[config.mk]
export PLATFORM = asap7
export DESIGN_NAME = fire2_squeeze_ofm_writer
export DESIGN_NICKNAME = d
export VERILOG_FILES = /design/src/rtl/fire_pkg.sv /design/src/rtl/fire2_squeeze_ofm_writer.sv
export SDC_FILE = /design/constraint.sdc
export NUM_CORES = 1
export LEC_CHECK = 0
export BUFFER_PORTS_ARGS = -buffer_cell BUFx2_ASAP7_75t_R
export CAP_MARGIN = 20
export CORE_ASPECT_RATIO = 1.2
export CORE_MARGIN = 1.5
export CORE_UTILIZATION = 55
export CORNER = WC
export CTS_CLUSTER_DIAMETER = 20
export DETAILED_ROUTE_END_ITERATION = 7
export GPL_ROUTABILITY_DRIVEN = 0
export PLACE_DENSITY = 0.77
export SLEW_MARGIN = 40
export SYNTH_ARGS = -nofsm -noshare
export SYNTH_HDL_FRONTEND = slang
export SYNTH_SLANG_ARGS = --single-unit
[constraint.sdc]
# times in ps, capacitances in fF
create_clock -name clk -period 940 [get_ports clk]
set_input_delay 141 -clock clk [delete_from_list [all_inputs] [get_ports clk]]
set_output_delay 141 -clock clk [all_outputs]
set_load 5 [all_outputs]
[src/rtl/fire_pkg.sv]
// fire_pkg: shared types and address helper for the fire2 squeeze ofm writer
package fire_pkg;
  localparam int WIDTH = 16;
  typedef enum logic [1:0] {IDLE, WRITE, DONE} state_e;
  function automatic int unsigned ofm_addr(input int unsigned base, input int unsigned ch,
                                           input int unsigned pix, input int unsigned pixels);
    return base + ch * pixels + pix;
  endfunction
endpackage

[src/rtl/fire2_squeeze_ofm_writer.sv]
// fire2_squeeze_ofm_writer: serializes parallel ofm samples into channel-major activation RAM writes
module fire2_squeeze_ofm_writer
  import fire_pkg::*;
#(
  parameter int WOUT      = 64,
  parameter int CH        = 16,
  parameter int WIDTH     = fire_pkg::WIDTH,
  parameter int BASE_ADDR = 0,
  parameter int ADDR_W    = 16
) (
  input  logic              clk,
  input  logic              rst,
  input  logic              clear_i,
  input  logic              sample_i,
  input  logic [WIDTH-1:0]  ofm_i [0:CH-1],
  output logic              ram_we_o,
  output logic [ADDR_W-1:0] ram_addr_o,
  output logic [WIDTH-1:0]  ram_data_o,
  output logic              ram_feedback_o,
  output logic              busy_o,
  output logic              done_o,
  output logic              overflow_o
);
  localparam int unsigned PIXELS = WOUT * WOUT;
  localparam int CH_W  = CH > 1 ? $clog2(CH) : 1;
  localparam int PIX_W = PIXELS > 1 ? $clog2(PIXELS) : 1;
  state_e              state_q, state_d;
  logic [CH_W-1:0]     ch_q, ch_d;
  logic [PIX_W-1:0]    pix_q, pix_d;
  logic                hold_v_q, hold_v_d;
  logic                we_q, we_d;
  logic [ADDR_W-1:0]   addr_q, addr_d;
  logic [WIDTH-1:0]    data_q, data_d;
  logic                last_q, last_d;
  logic                fb_q, fb_d;
  logic                ovf_q, ovf_d;
  logic                load, capture, drop;
  logic [WIDTH-1:0]    hold_q  [0:CH-1];
  logic [WIDTH-1:0]    shift_q [0:CH-1];
  // Sequencing: hand hold to shift, walk channels then pixels, stop in DONE after the final pixel
  always_comb begin
    state_d = state_q;
    ch_d    = ch_q;
    pix_d   = pix_q;
    load    = 1'b0;
    we_d    = 1'b0;
    addr_d  = addr_q;
    data_d  = data_q;
    last_d  = 1'b0;
    if (state_q == IDLE && hold_v_q) begin
      load    = 1'b1;
      ch_d    = '0;
      state_d = WRITE;
    end else if (state_q == WRITE) begin
      we_d   = 1'b1;
      addr_d = ADDR_W'(ofm_addr(BASE_ADDR, 32'(ch_q), 32'(pix_q), PIXELS));
      data_d = shift_q[ch_q];
      if (ch_q == CH_W'(CH - 1)) begin
        ch_d  = '0;
        pix_d = pix_q + 1'b1;
        if (pix_q == PIX_W'(PIXELS - 1)) begin
          pix_d   = '0;
          state_d = DONE;
          last_d  = 1'b1;
        end else if (hold_v_q) begin
          load = 1'b1;
        end else begin
          state_d = IDLE;
        end
      end else begin
        ch_d = ch_q + 1'b1;
      end
    end
    capture  = sample_i && !clear_i && state_q != DONE && (!hold_v_q || load);
    drop     = sample_i && !clear_i && state_q != DONE && hold_v_q && !load;
    hold_v_d = capture ? 1'b1 : (load ? 1'b0 : hold_v_q);
    ovf_d    = ovf_q || drop;
    fb_d     = last_q;
  end
  // Control state and registered outputs; clear_i restarts the pass like rst but synchronously
  always_ff @(posedge clk or posedge rst) begin
    if (rst) begin
      state_q  <= IDLE;
      ch_q     <= '0;
      pix_q    <= '0;
      hold_v_q <= 1'b0;
      we_q     <= 1'b0;
      addr_q   <= '0;
      data_q   <= '0;
      last_q   <= 1'b0;
      fb_q     <= 1'b0;
      ovf_q    <= 1'b0;
    end else if (clear_i) begin
      state_q  <= IDLE;
      ch_q     <= '0;
      pix_q    <= '0;
      hold_v_q <= 1'b0;
      we_q     <= 1'b0;
      addr_q   <= '0;
      data_q   <= '0;
      last_q   <= 1'b0;
      fb_q     <= 1'b0;
      ovf_q    <= 1'b0;
    end else begin
      state_q  <= state_d;
      ch_q     <= ch_d;
      pix_q    <= pix_d;
      hold_v_q <= hold_v_d;
      we_q     <= we_d;
      addr_q   <= addr_d;
      data_q   <= data_d;
      last_q   <= last_d;
      fb_q     <= fb_d;
      ovf_q    <= ovf_d;
    end
  end
  // Word storage needs no reset: the valid bit and state gate every use
  always_ff @(posedge clk) begin
    if (capture) hold_q <= ofm_i;
    if (load) shift_q <= hold_q;
  end
  assign ram_we_o       = we_q;
  assign ram_addr_o     = addr_q;
  assign ram_data_o     = data_q;
  assign ram_feedback_o = fb_q;
  assign busy_o         = hold_v_q || state_q == WRITE;
  assign done_o         = state_q == DONE;
  assign overflow_o     = ovf_q;
endmodule
Word-level counts from Yosys, hierarchy flattened
Cells that the tools add are included.

Flip-flop bits (word level): 567.

$add $sub $neg: 3. Order comparisons: 1. Equality and inequality tests: 7. Mux-type cells: 42. Bitwise gates (word level): 1. Reduce and logical (&&, ||, !) cells: 21.

Operator list (count): $mux W16 (8); $bmux W16 S4 (1); $mux W12 (5); $mux W1 (18); $add A16 B12 Y16 (1); $mux W4 (4); $add A12 B1 Y12 const B (1); $eq A12 B12 Y1 const B (1); $mux W2 (6); $reduce_bool A3 Y1 (3); $logic_and A1 B1 Y1 (6); $reduce_and A3 Y1 (2); $ge A5 B5 Y1 const B (1); $not A4 Y5 (1); $add A4 B1 Y4 const B (1); $eq A4 B4 Y1 const B (1); $ne A2 B2 Y1 const B (2); $ne A4 B2 Y1 const B (1); $reduce_bool A2 Y1 (2); $logic_not A1 Y1 (3); $logic_or A1 B1 Y1 (3); $eq A2 B1 Y1 const B (1); $eq A2 B2 Y1 const B (1); $logic_not A2 Y1 (1); $reduce_and A2 Y1 (1).

Longest topological paths before layout
Gate-level depths: netlist of run 1.

Word-level depth: 9. Gate-level depth with buffers: 9. Gate-level depth less buffers: 5.

Worst setup path after synthesis of run 1
No wires, ideal clock.

Path kind: input to register. Start point: in clear_i. End point: reg data_q[7] (netlist: ram_data_o[7]). Setup time: 36.2 ps. Data arrival time: 440.5 ps. Required time: 903.8 ps. Slack: 463.3 ps. Cell stages on the path: 7. Buffers on the path: 3. Cell sequence: BUFx2 -> INVx1 -> BUFx2 -> AND4x1 -> BUFx2 -> AND3x1 -> AO221x1.

Longest elaborated chain between the ends: 2.

Ends and longest elaborated chain: start, declared (line fire2_squeeze_ofm_writer.sv:13) `input logic clear_i,`; $ne A2 B2 Y1 (no source line) / $reduce_bool A2 Y1 (equally long branches); $reduce_and A2 Y1 (no source line); end signal, assigned (line fire2_squeeze_ofm_writer.sv:111) `data_q <= data_d;`; end, declared (line fire2_squeeze_ofm_writer.sv:33) `logic [WIDTH-1:0] data_q, data_d;`.

Several ways; a longest one is shown, not always the timed one. A chain may end at the register's enable or synchronous reset.

Worst setup path in the final report of run 1
Start point: reg ch_q[1]. End point: reg hold_q[211] (netlist bit).

Longest elaborated chain between the ends: 6.

Ends and longest elaborated chain: start, declared (line fire2_squeeze_ofm_writer.sv:28) `logic [CH_W-1:0] ch_q, ch_d;`; start signal, assigned (line fire2_squeeze_ofm_writer.sv:106) `ch_q <= ch_d;`; $eq A4 B4 Y1 (line fire2_squeeze_ofm_writer.sv:58) `if (ch_q == CH_W'(CH - 1)) begin`; $mux W1 (line fire2_squeeze_ofm_writer.sv:58); $mux W1 (line fire2_squeeze_ofm_writer.sv:54) `end else if (state_q == WRITE) begin`; $mux W1 (line fire2_squeeze_ofm_writer.sv:50) `if (state_q == IDLE && hold_v_q) begin`; $logic_or A1 B1 Y1 (line fire2_squeeze_ofm_writer.sv:74) `capture = sample_i && !clear_i && state_q != DONE && (!hold_v_q || load);`; $logic_and A1 B1 Y1 (line fire2_squeeze_ofm_writer.sv:74); end signal, assigned (line fire2_squeeze_ofm_writer.sv:119) `if (capture) hold_q <= ofm_i;`; end, declared (line fire2_squeeze_ofm_writer.sv:38) `logic [WIDTH-1:0] hold_q [0:CH-1];`.

No other way between the ends.

==> metrics, run 1 <==
DIE HEIGHT=30.6 um; crit start category=register; largest net degree at the start of global routing=88; Least-Margin Pin Slew=189 ps; RSZ-0062 raised after global routing=no; worst-path fanout max=42; die area=796 um^2; setup ws final=218 ps; DRC violations left=0; vias per inst=7.35; first-pass GRT wire length=11.3 mm; Worst Setup SP=ch_q[1]; post-cts resize count=0; Pre-antenna DRT Iters=4; crit path DAT=835 ps; Slew HR=40.8%; Routed M2 length=2.93 mm; post-CTS setup buffer count=0; Yosys cell types=32; nets=3182; max-slew violations=0; Crit path depth=6; post-place setup slack=230 ps; crit path kind=reg2reg; Max Root-Sink Buffers=3; final worst path period need=722 ps; Worst Clk Skew=17.4 ps; R2R cell count=6; CP max stage cell=DFFASRHQNx1; M4 Track Usage GR=2.19%; synthesized cell area=349 um^2; area leader, netlist=DFFHQNx1; TritonCTS clock tree=done; static leakage=4550 nW; Layout area overhead=11.0%; final setup fails=0; Hold WC Path Type=in2async; grt peak-use layer=M2; Setup crit end kind=register; clk root buf=BUFx8; # Max-Cap Violations=0; Routed WL=7.51 mm; fillcell total=3107; most frequent cells in the layout=532 x OA21x2, 512 x DFFHQNx1, 392 x INVx1; top cells by area, synth=DFFHQNx1 43%, OA21x2 16%, NAND2x1 8.8%; max incr delay on CP=119 ps; Rows=101; setup_tns=0 ps; Ports=297; final hold viol count=0; CP bufs+invs=1; share of the synthesized area in the top cell type=42.8%; routed vias=23100; gr usage total=10.9%; yosys warns=1; GR Overflow Total=0; CTS hold repair buffers=0; IO buf count=296; fin crit share=76.8%; Post-Syn Instances=2681; M3 GRT Util=21.9%; Post-Syn Area per Cell=0.130 um^2; M4 WL post-DR=739 um; Num CTS Buffers=29; most used cell along the critical path=OA21x2; Ant. Diodes=0; per-cell routed wire length=2.39 um; M2 Track Usage GR=26.7%; Die Wd=26.0 um; post-route ant nets=0; Seq cells post-synth=567; M3 Wirelength=3.59 mm; area of the core=626 um^2; Initial DRC Count=641; worst r2r src=ch_q[1]; Reg2Reg Setup Slack=218 ps; sequential share of the synthesized area=48.7%; clock-pin transition on the worst setup and hold timing paths=26 ps; commonest non-fill, non-tap cell in the layout=OA21x2; Peak VDD IR=1870 uV; Pwr Density=3890 nW/um^2; Cell Chain, Critical Path=OR4x1 -> OR3x1 -> OA21x2 -> NOR2x2 -> BUFx3 -> OA21x2; Req. time, crit path=1054 ps; outcome=completed; Worst path top cell family by delay=simple AND/OR/NAND/NOR gates; HPWL after DPL=5.49 mm; Max Clk Rate=1.39 GHz; Clock Latency Late Sink=146 ps; vias in the first global route=20700; share of layout cells above drive strength 1=38.5%; number of clock sinks=567; H-tree depth=1; initial core utilization=55.8%
-- Yosys cell counts --
cell / instances
BUFx2: 166
DFFHQNx1: 512
NAND2x1: 353
OR5x1: 2
OA21x2: 532
OAI22x1: 1
OAI21x1: 17
AO21x1: 71
DFFASRHQNx1: 55
OR2x2: 17
OR3x1: 289
NOR2x1: 7
OA211x2: 106
XNOR2x2: 6
NOR3x1: 1
BUFx6f: 4
AO221x1: 7
AND4x1: 1
OR4x1: 10
AND2x2: 42
AOI21x1: 6
AND2x4: 1
BUFx3: 40
AOI22x1: 6
INVx1: 397
AO32x1: 12
TIEHIx1: 1
AND3x1: 14
BUFx4f: 2
INVx2: 1
XOR2x2: 1
NOR2x2: 1
-- where the power goes --
group | total, mW | internal [mW] | switching, mW | leakage, nW
Clock | 0.401 | 0.206 | 0.195 | 268
Combinational | 0.343 | 0.194 | 0.147 | 2510
Sequential | 0.762 | 0.703 | 0.0571 | 1770
-- per-layer routing --
layer  part of all wire, %  vias to the layer above
M2                      39                    12500
M6                       0                        0
M1                       -                     9120
M5                     3.4                        2
M3                      48                     1257
M4                     9.8                      193
M7                       0                        -
-- sequential cells by signal (all words and copies together), names as in the netlist --
| name | count |
|---|---|
| ram_addr_o | 16 |
| pix_q | 12 |
| overflow_o | 1 |
| hold_q | 256 |
| ram_data_o | 16 |
| state_q | 2 |
| fb_d | 1 |
| shift_q | 256 |
| ram_we_o | 1 |
| ch_q | 4 |
| ram_feedback_o | 1 |
| hold_v_q | 1 |
-- through the flow --
step	hold slack, ps	total power [mW]	std cells	instance area (um^2)	utilization, %
2_1_floorplan	77.0	1.06	2735	351	-
3_3_place_gp	77.8	1.11	3058	366	58.5
3_5_place_dp	78.2	1.11	3077	370	59.1
4_1_cts	23.2	1.50	3130	383	61.3
5_1_grt	22.6	1.55	3146	388	61.9
6_report	26.5	1.51	3146	388	61.9
-- area by class of cell --
cell class,count,area [um^2],area share (%)
Sequential cell,567,170,43.9
Tap cell,202,5.89,1.52
Multi-Input combinational cell,1503,145,37.4
Clock buffer,38,11.1,2.87
Clock inverter,15,2.16,0.557
Timing Repair Buffer,368,33.2,8.57
Inverter,398,17.6,4.54
Tie cell,55,2.41,0.621
-- cells by family (layout without fill, tap and decap cells) --
kind of cell	Yosys count	count (layout)	synth area share, %
xor+xnor	7	7	0.322
compound gates	758	758	22.6
buf+inv	610	819	9.69
flops	567	567	48.7
simple gates	738	738	18.6
other cells	1	55	0.0125
-- final timing paths --
kind	end
worst max-delay path	hold_q[211]
min in group clk	hold_v_q
max in group asynchronous	ram_data_o[0]
worst min-delay path	ram_feedback_o
worst min register to register	ram_feedback_o
worst max register to register	hold_q[211]
Power figures use the tool's default switching activity.
==> run 2: changes to the inputs <==
Settings changed: CORE_UTILIZATION 55 to 53, PLACE_DENSITY 0.77 to 0.78.
Clock period 940 ps to 620 ps, I/O delays scaled along.
==> run 2 against run 1 <==
Effect of this change: core utilization shrank 3.0 points; worst setup slack lost 190 ps; die area grew 3.4%; sequential share of layout area grew 0.48 points; critical path type is now reg2out; largest cell class unchanged; largest power group unchanged.
==> metrics, run 2 (synthesis gave the netlist of run 1 again) <==
Setup crit end kind=primary output; setup ws final=32.6 ps (-186 ps); Rows=103 (+2.0%); gr usage total=10.8% (-0.071 points); WHS Path Cells=3; CP bufs+invs=3 (+2); Worst Hold End=hold_q[151]; post-place setup slack=76.1 ps (-154 ps); worst-path fanout max=11 (-74%); area of the core=650 um^2 (+3.9%); M4 WL post-DR=768 um (+3.9%); IO buf count=296 (unchanged); Initial DRC Count=664 (+3.6%); most frequent cells in the layout=532 x OA21x2, 512 x DFFHQNx1, 393 x INVx1; Total Power=2.25 mW (+50%); routed vias=23700 (+2.6%); CP max stage cell=DFFASRHQNx1; Clock Latency Late Sink=148 ps (+2 ps); R2R cell count=8 (+2); Hold WC Path Type=in2reg; Slew HR=44.1% (+3.3 points); final std cells w/o fill=3149 (+0.095%); hold_ws=8.37 ps (-18.1 ps); vias in the first global route=20800 (+0.69%); nets=3183 (+0.031%); Die Wd=26.4 um (+1.7%); FF+latch area=170 um^2 (unchanged); Hold Crit Start=ofm_i[151]; Num CTS Buffers=29 (unchanged); outcome=completed; crit path kind=reg2out; initial core utilization=53.7% (-2.1 points); Worst Clk Skew=19.0 ps (+1.60 ps); Routed WL=7.74 mm (+3.0%); most used cell along the critical path=BUFx2; Pwr Density=5880 nW/um^2 (+51%); Reg2Reg Setup Slack=57 ps (-162 ps); share of layout cells above drive strength 1=38.4% (-0.055 points); HPWL after DPL=5.75 mm (+4.8%); M3 Wirelength=3.70 mm (+3.2%); post-route ant nets=0 (unchanged); Ports=297 (unchanged); post-layout util=59.0% (-3.0 points); Ant. Diodes=0 (unchanged); H-tree depth=1 (unchanged); fillcell total=3251 (+4.6%); final worst path period need=587 ps; max incr delay on CP=127 ps (+9 ps); Req. time, crit path=527 ps (-527 ps); final setup fails=0 (unchanged); Cell Chain, Critical Path=INVx1 -> BUFx2 -> AO21x1 -> BUFx2; crit start category=register; post-route design area=383 um^2 (-1.1%); RSZ-0062 raised after global routing=no; GR Overflow Total=0 (unchanged); Layout area overhead=9.82%; multi-input logic area=145 um^2 (unchanged); Least-Margin Pin Slew=179 ps (-10.6 ps); commonest non-fill, non-tap cell in the layout=OA21x2; per-cell routed wire length=2.46 um (+2.9%); DP Area=370 um^2 (about the same); # Max-Cap Violations=0 (unchanged); worst r2r src=ch_q[0]; crit path DAT=494 ps (-341 ps); final hold viol count=0 (unchanged); Cells after DPL=3088 (+0.36%); TritonCTS clock tree=done; worst flop-to-flop path endpoint=ram_data_o[14]; first-pass GRT wire length=11.5 mm (+2.5%); Pre-antenna DRT Iters=4 (unchanged); Max Root-Sink Buffers=3 (unchanged); static leakage=4430 nW (-2.7%); DRC violations left=0 (unchanged); Routed M2 length=2.94 mm (+0.44%); clk root buf=BUFx8; fin crit share=94.7%; die area=822 um^2 (+3.4%); largest net degree at the start of global routing=77 (-13%); vias per inst=7.53 (+2.5%); setup_tns=0 ps (unchanged); number of clock sinks=567 (unchanged); Worst path top cell family by delay=buffers and inverters; Max Clk Rate=1.70 GHz; Peak VDD IR=3150 uV (+69%); clock-pin transition on the worst setup and hold timing paths=28 ps (+2 ps); Largest regs=hold_q (256), shift_q (256); DIE HEIGHT=31.1 um (+1.7%); post-cts resize count=0 (unchanged); max-slew violations=0 (unchanged)
[run 2: changes by cell type in the layout (fill, tap and decap cells not counted), sizes merged]
cell	delta
INV	-4
BUF	+4
CKINVDC	-1
[run 2: tightest hold or removal path: cells and delay by family]
family | cells | cell delay [ps]
buf+inv | 1 | 23
compound gates | 1 | 25
simple gates | 1 | 39
[run 2: report_power, final]
group          internal (mW)  switching, mW
registers               1.07         0.0891
clock network          0.291          0.288
logic                  0.289          0.228
[run 2: routing by layer]
layer | up-vias | part of all wire (%) | global-route usage [%]
M1 | 9120 | - | -
M2 | 12900 | 38 | 25.8
M3 | 1430 | 48 | 21.9
M4 | 229 | 9.9 | 2.32
M5 | 6 | 3.9 | 2.56
M6 | 4 | 0 | 0
M7 | - | 0.26 | 0.250
[run 2: final cells by class]
type                            instances  share of cell area, %
Tie cell                               55                  0.627
Tap cell                              206                   1.57
Multi-Input combinational cell       1503                   37.8
Clock inverter                         10                  0.354
Sequential cell                       567                   44.4
Timing Repair Buffer                  369                   7.87
Inverter                              398                   4.57
Clock buffer                           41                   2.79
[run 2: how the worst max path moves through the flow]
stage                    start        endpoint  slack [ps]  cells past startpoint
finish              state_q[0]          busy_o          33                      4
global route        state_q[0]          busy_o          14                      4
detailed placement     ch_q[0]  ram_data_o[14]          76                      8
global placement       ch_q[1]   ram_data_o[7]          90                      6
CTS                 state_q[0]          busy_o          30                      4
floorplan              ch_q[3]    shift_q[173]         155                      8
[run 2: what timing repair did]
| item | 4_1_cts | 5_1_grt |
|---|---|---|
| setup endpoints to repair | 0 | 0 |
| hold buffers | 2 | 2 |
| setup buffers | 0 | 0 |
| endpoints found under the hold margin | 46 | 5 |
==> run 3: changes to the inputs <==
Clock period 620 ps to 540 ps, I/O delays scaled along.
==> run 3 against run 2 <==
Effect of this change: critical path depth is 5 higher; worst setup slack worse by 23 ps; clock-buffer cell count is 8 higher; critical path type is now reg2reg.
==> metrics, run 3 (synthesis gave the netlist of run 1 again) <==
outcome=completed; DRC violations left=0 (unchanged); IO buf count=296 (unchanged); initial core utilization=53.7% (unchanged); max incr delay on CP=106 ps (-21 ps); most frequent cells in the layout=609 x BUFx2, 532 x OA21x2, 512 x DFFHQNx1; Req. time, crit path=647 ps (+120 ps); Worst Clk Skew=18.5 ps (-0.496 ps); Setup crit end kind=register; TritonCTS clock tree=done; largest net degree at the start of global routing=95 (+23%); per-cell routed wire length=2.33 um (-5.0%); routed vias=25300 (+6.5%); post-route design area=407 um^2 (+6.1%); H-tree depth=1 (unchanged); max-slew violations=0 (unchanged); Slew HR=51.7% (+7.6 points); gr usage total=11.2% (+0.39 points); WHS Path Cells=3 (unchanged); CP max stage cell=DFFASRHQNx1; vias in the first global route=22700 (+8.8%); Rows=103 (unchanged); Crit path depth=9 (+5); worst-path fanout max=37 (+26); # Max-Cap Violations=0 (unchanged); HPWL after DPL=5.89 mm (+2.5%); clk root buf=BUFx8; DP Area=372 um^2 (+0.48%); Layout area overhead=16.5%; static leakage=4790 nW (+8.0%); Num CTS Buffers=29 (unchanged); R2R cell count=9 (+1); commonest non-fill, non-tap cell in the layout=BUFx2; Initial DRC Count=740 (+11%); final worst path period need=530 ps; Ant. Diodes=0 (unchanged); crit path DAT=638 ps (+143 ps); first-pass GRT wire length=12.1 mm (+4.6%); crit path kind=reg2reg; CP bufs+invs=5 (+2); DIE HEIGHT=31.1 um (unchanged); Die Wd=26.4 um (unchanged); Ports=297 (unchanged); die area=822 um^2 (unchanged); Clock Latency Late Sink=152 ps (+3 ps); Routed WL=8.04 mm (+3.9%); Cells after DPL=3120 (+1.0%); Cell Chain, Critical Path=BUFx10 -> BUFx6f -> BUFx16f -> BUFx16f -> AND2x2 -> AO21x1 -> AO221x1 -> INVx1 -> AO221x1; Max Root-Sink Buffers=3 (unchanged); share of layout cells above drive strength 1=44.0% (+5.6 points); Worst path top cell family by delay=buffers and inverters; Hold WC Path Type=in2reg; vias per inst=7.34 (-2.6%); Largest regs=hold_q (256), shift_q (256); crit start category=register; Least-Margin Pin Slew=155 ps (-24.2 ps); post-route ant nets=0 (unchanged); Pwr Density=6620 nW/um^2 (+13%); fin crit share=98.2%; clock-pin transition on the worst setup and hold timing paths=25 ps (-3 ps); number of clock sinks=567 (unchanged); Peak VDD IR=3300 uV (+4.7%); GR Overflow Total=0 (unchanged); final hold viol count=0 (unchanged); Pre-antenna DRT Iters=4 (unchanged); final std cells w/o fill=3442 (+9.3%); nets=3474 (+9.1%); area of the core=650 um^2 (unchanged); final setup fails=0 (unchanged); Max Clk Rate=1.89 GHz
==> run 3: cell count changes in the layout (fill, tap and decap cells not counted), sizes merged <==
cell | previous run | this run
CKINVDC | 2 | 1
BUF | 410 | 709
INV | 406 | 401
==> run 3: repair_timing <==
| action | in CTS | in global routing |
|---|---|---|
| cloned | 0 | 1 |
| hold buffers | 248 | 10 |
| hold endpoints to repair | 298 | 14 |
| gates resized for setup | 1 | 2 |
| setup buffers | 1 | 1 |
| setup endpoints to repair | 1 | 7 |
==> run 3: path summary, 6_finish.rpt <==
| kind | start | slack (ps) | to |
|---|---|---|---|
| max in group asynchronous | rst | 352 | overflow_o |
| worst max-delay path | ch_q[0] | 10 | ram_data_o[10] |
| min in group asynchronous | rst | 18 | ram_addr_o[11] |
| worst min register to register | fb_d | 70 | ram_feedback_o |
| worst max register to register | ch_q[0] | 10 | ram_data_o[10] |
| worst min-delay path | ofm_i[252] | 8 | hold_q[252] |
==> run 3: routing by layer <==
layer	part of all wire [%]	up-vias	GRT usage (%)	routed length, um
M1	-	9704	-	-
M4	9.3	221	1.96	747
M3	49	1462	23.4	3960
M7	0	-	0	0
M6	0	0	0	0
M5	3.4	0	2.41	273
M2	38	13900	26.5	3060
==> run 3: area by class of cell <==
type	count	area (um^2)
Tie cell	55	2.41
Timing Repair Buffer	660	51.9
Clock buffer	49	13.1
Sequential cell	567	170
Fill cell	3101	243
Tap cell	206	6.01
Multi-Input combinational cell	1503	145
Inverter	398	17.6
Clock inverter	4	0.612
==> run 3: tightest hold or removal path: cells and delay by family <==
| family | cells | cell delay, ps |
|---|---|---|
| compound gates | 1 | 28 |
| buf+inv | 1 | 23 |
| simple gates | 1 | 45 |
==> run 3: metrics by stage <==
step | power [mW] | worst slack [ps] | hold WS [ps] | TNS (ps) | utilization [%]
global route | 2.76 | -0.406 | 0.128 | -0.406 | 62.6
detailed placement | 1.95 | 22.7 | 79.9 | 0 | 57.2
CTS | 2.69 | 7.54 | 0.0272 | 0 | 62.1
finish | 2.69 | 9.70 | 7.83 | 0 | 62.6
floorplan | 1.84 | 75.0 | 77.0 | 0 | -
global placement | 1.94 | 26.4 | 78.6 | 0 | 57.2
==> run 3: power breakdown <==
group / internal, mW / leakage, nW / switching, mW / total [mW]
Combinational: 0.352 / 2720 / 0.273 / 0.627
Sequential: 1.22 / 1770 / 0.104 / 1.33
Clock: 0.407 / 289 / 0.330 / 0.737
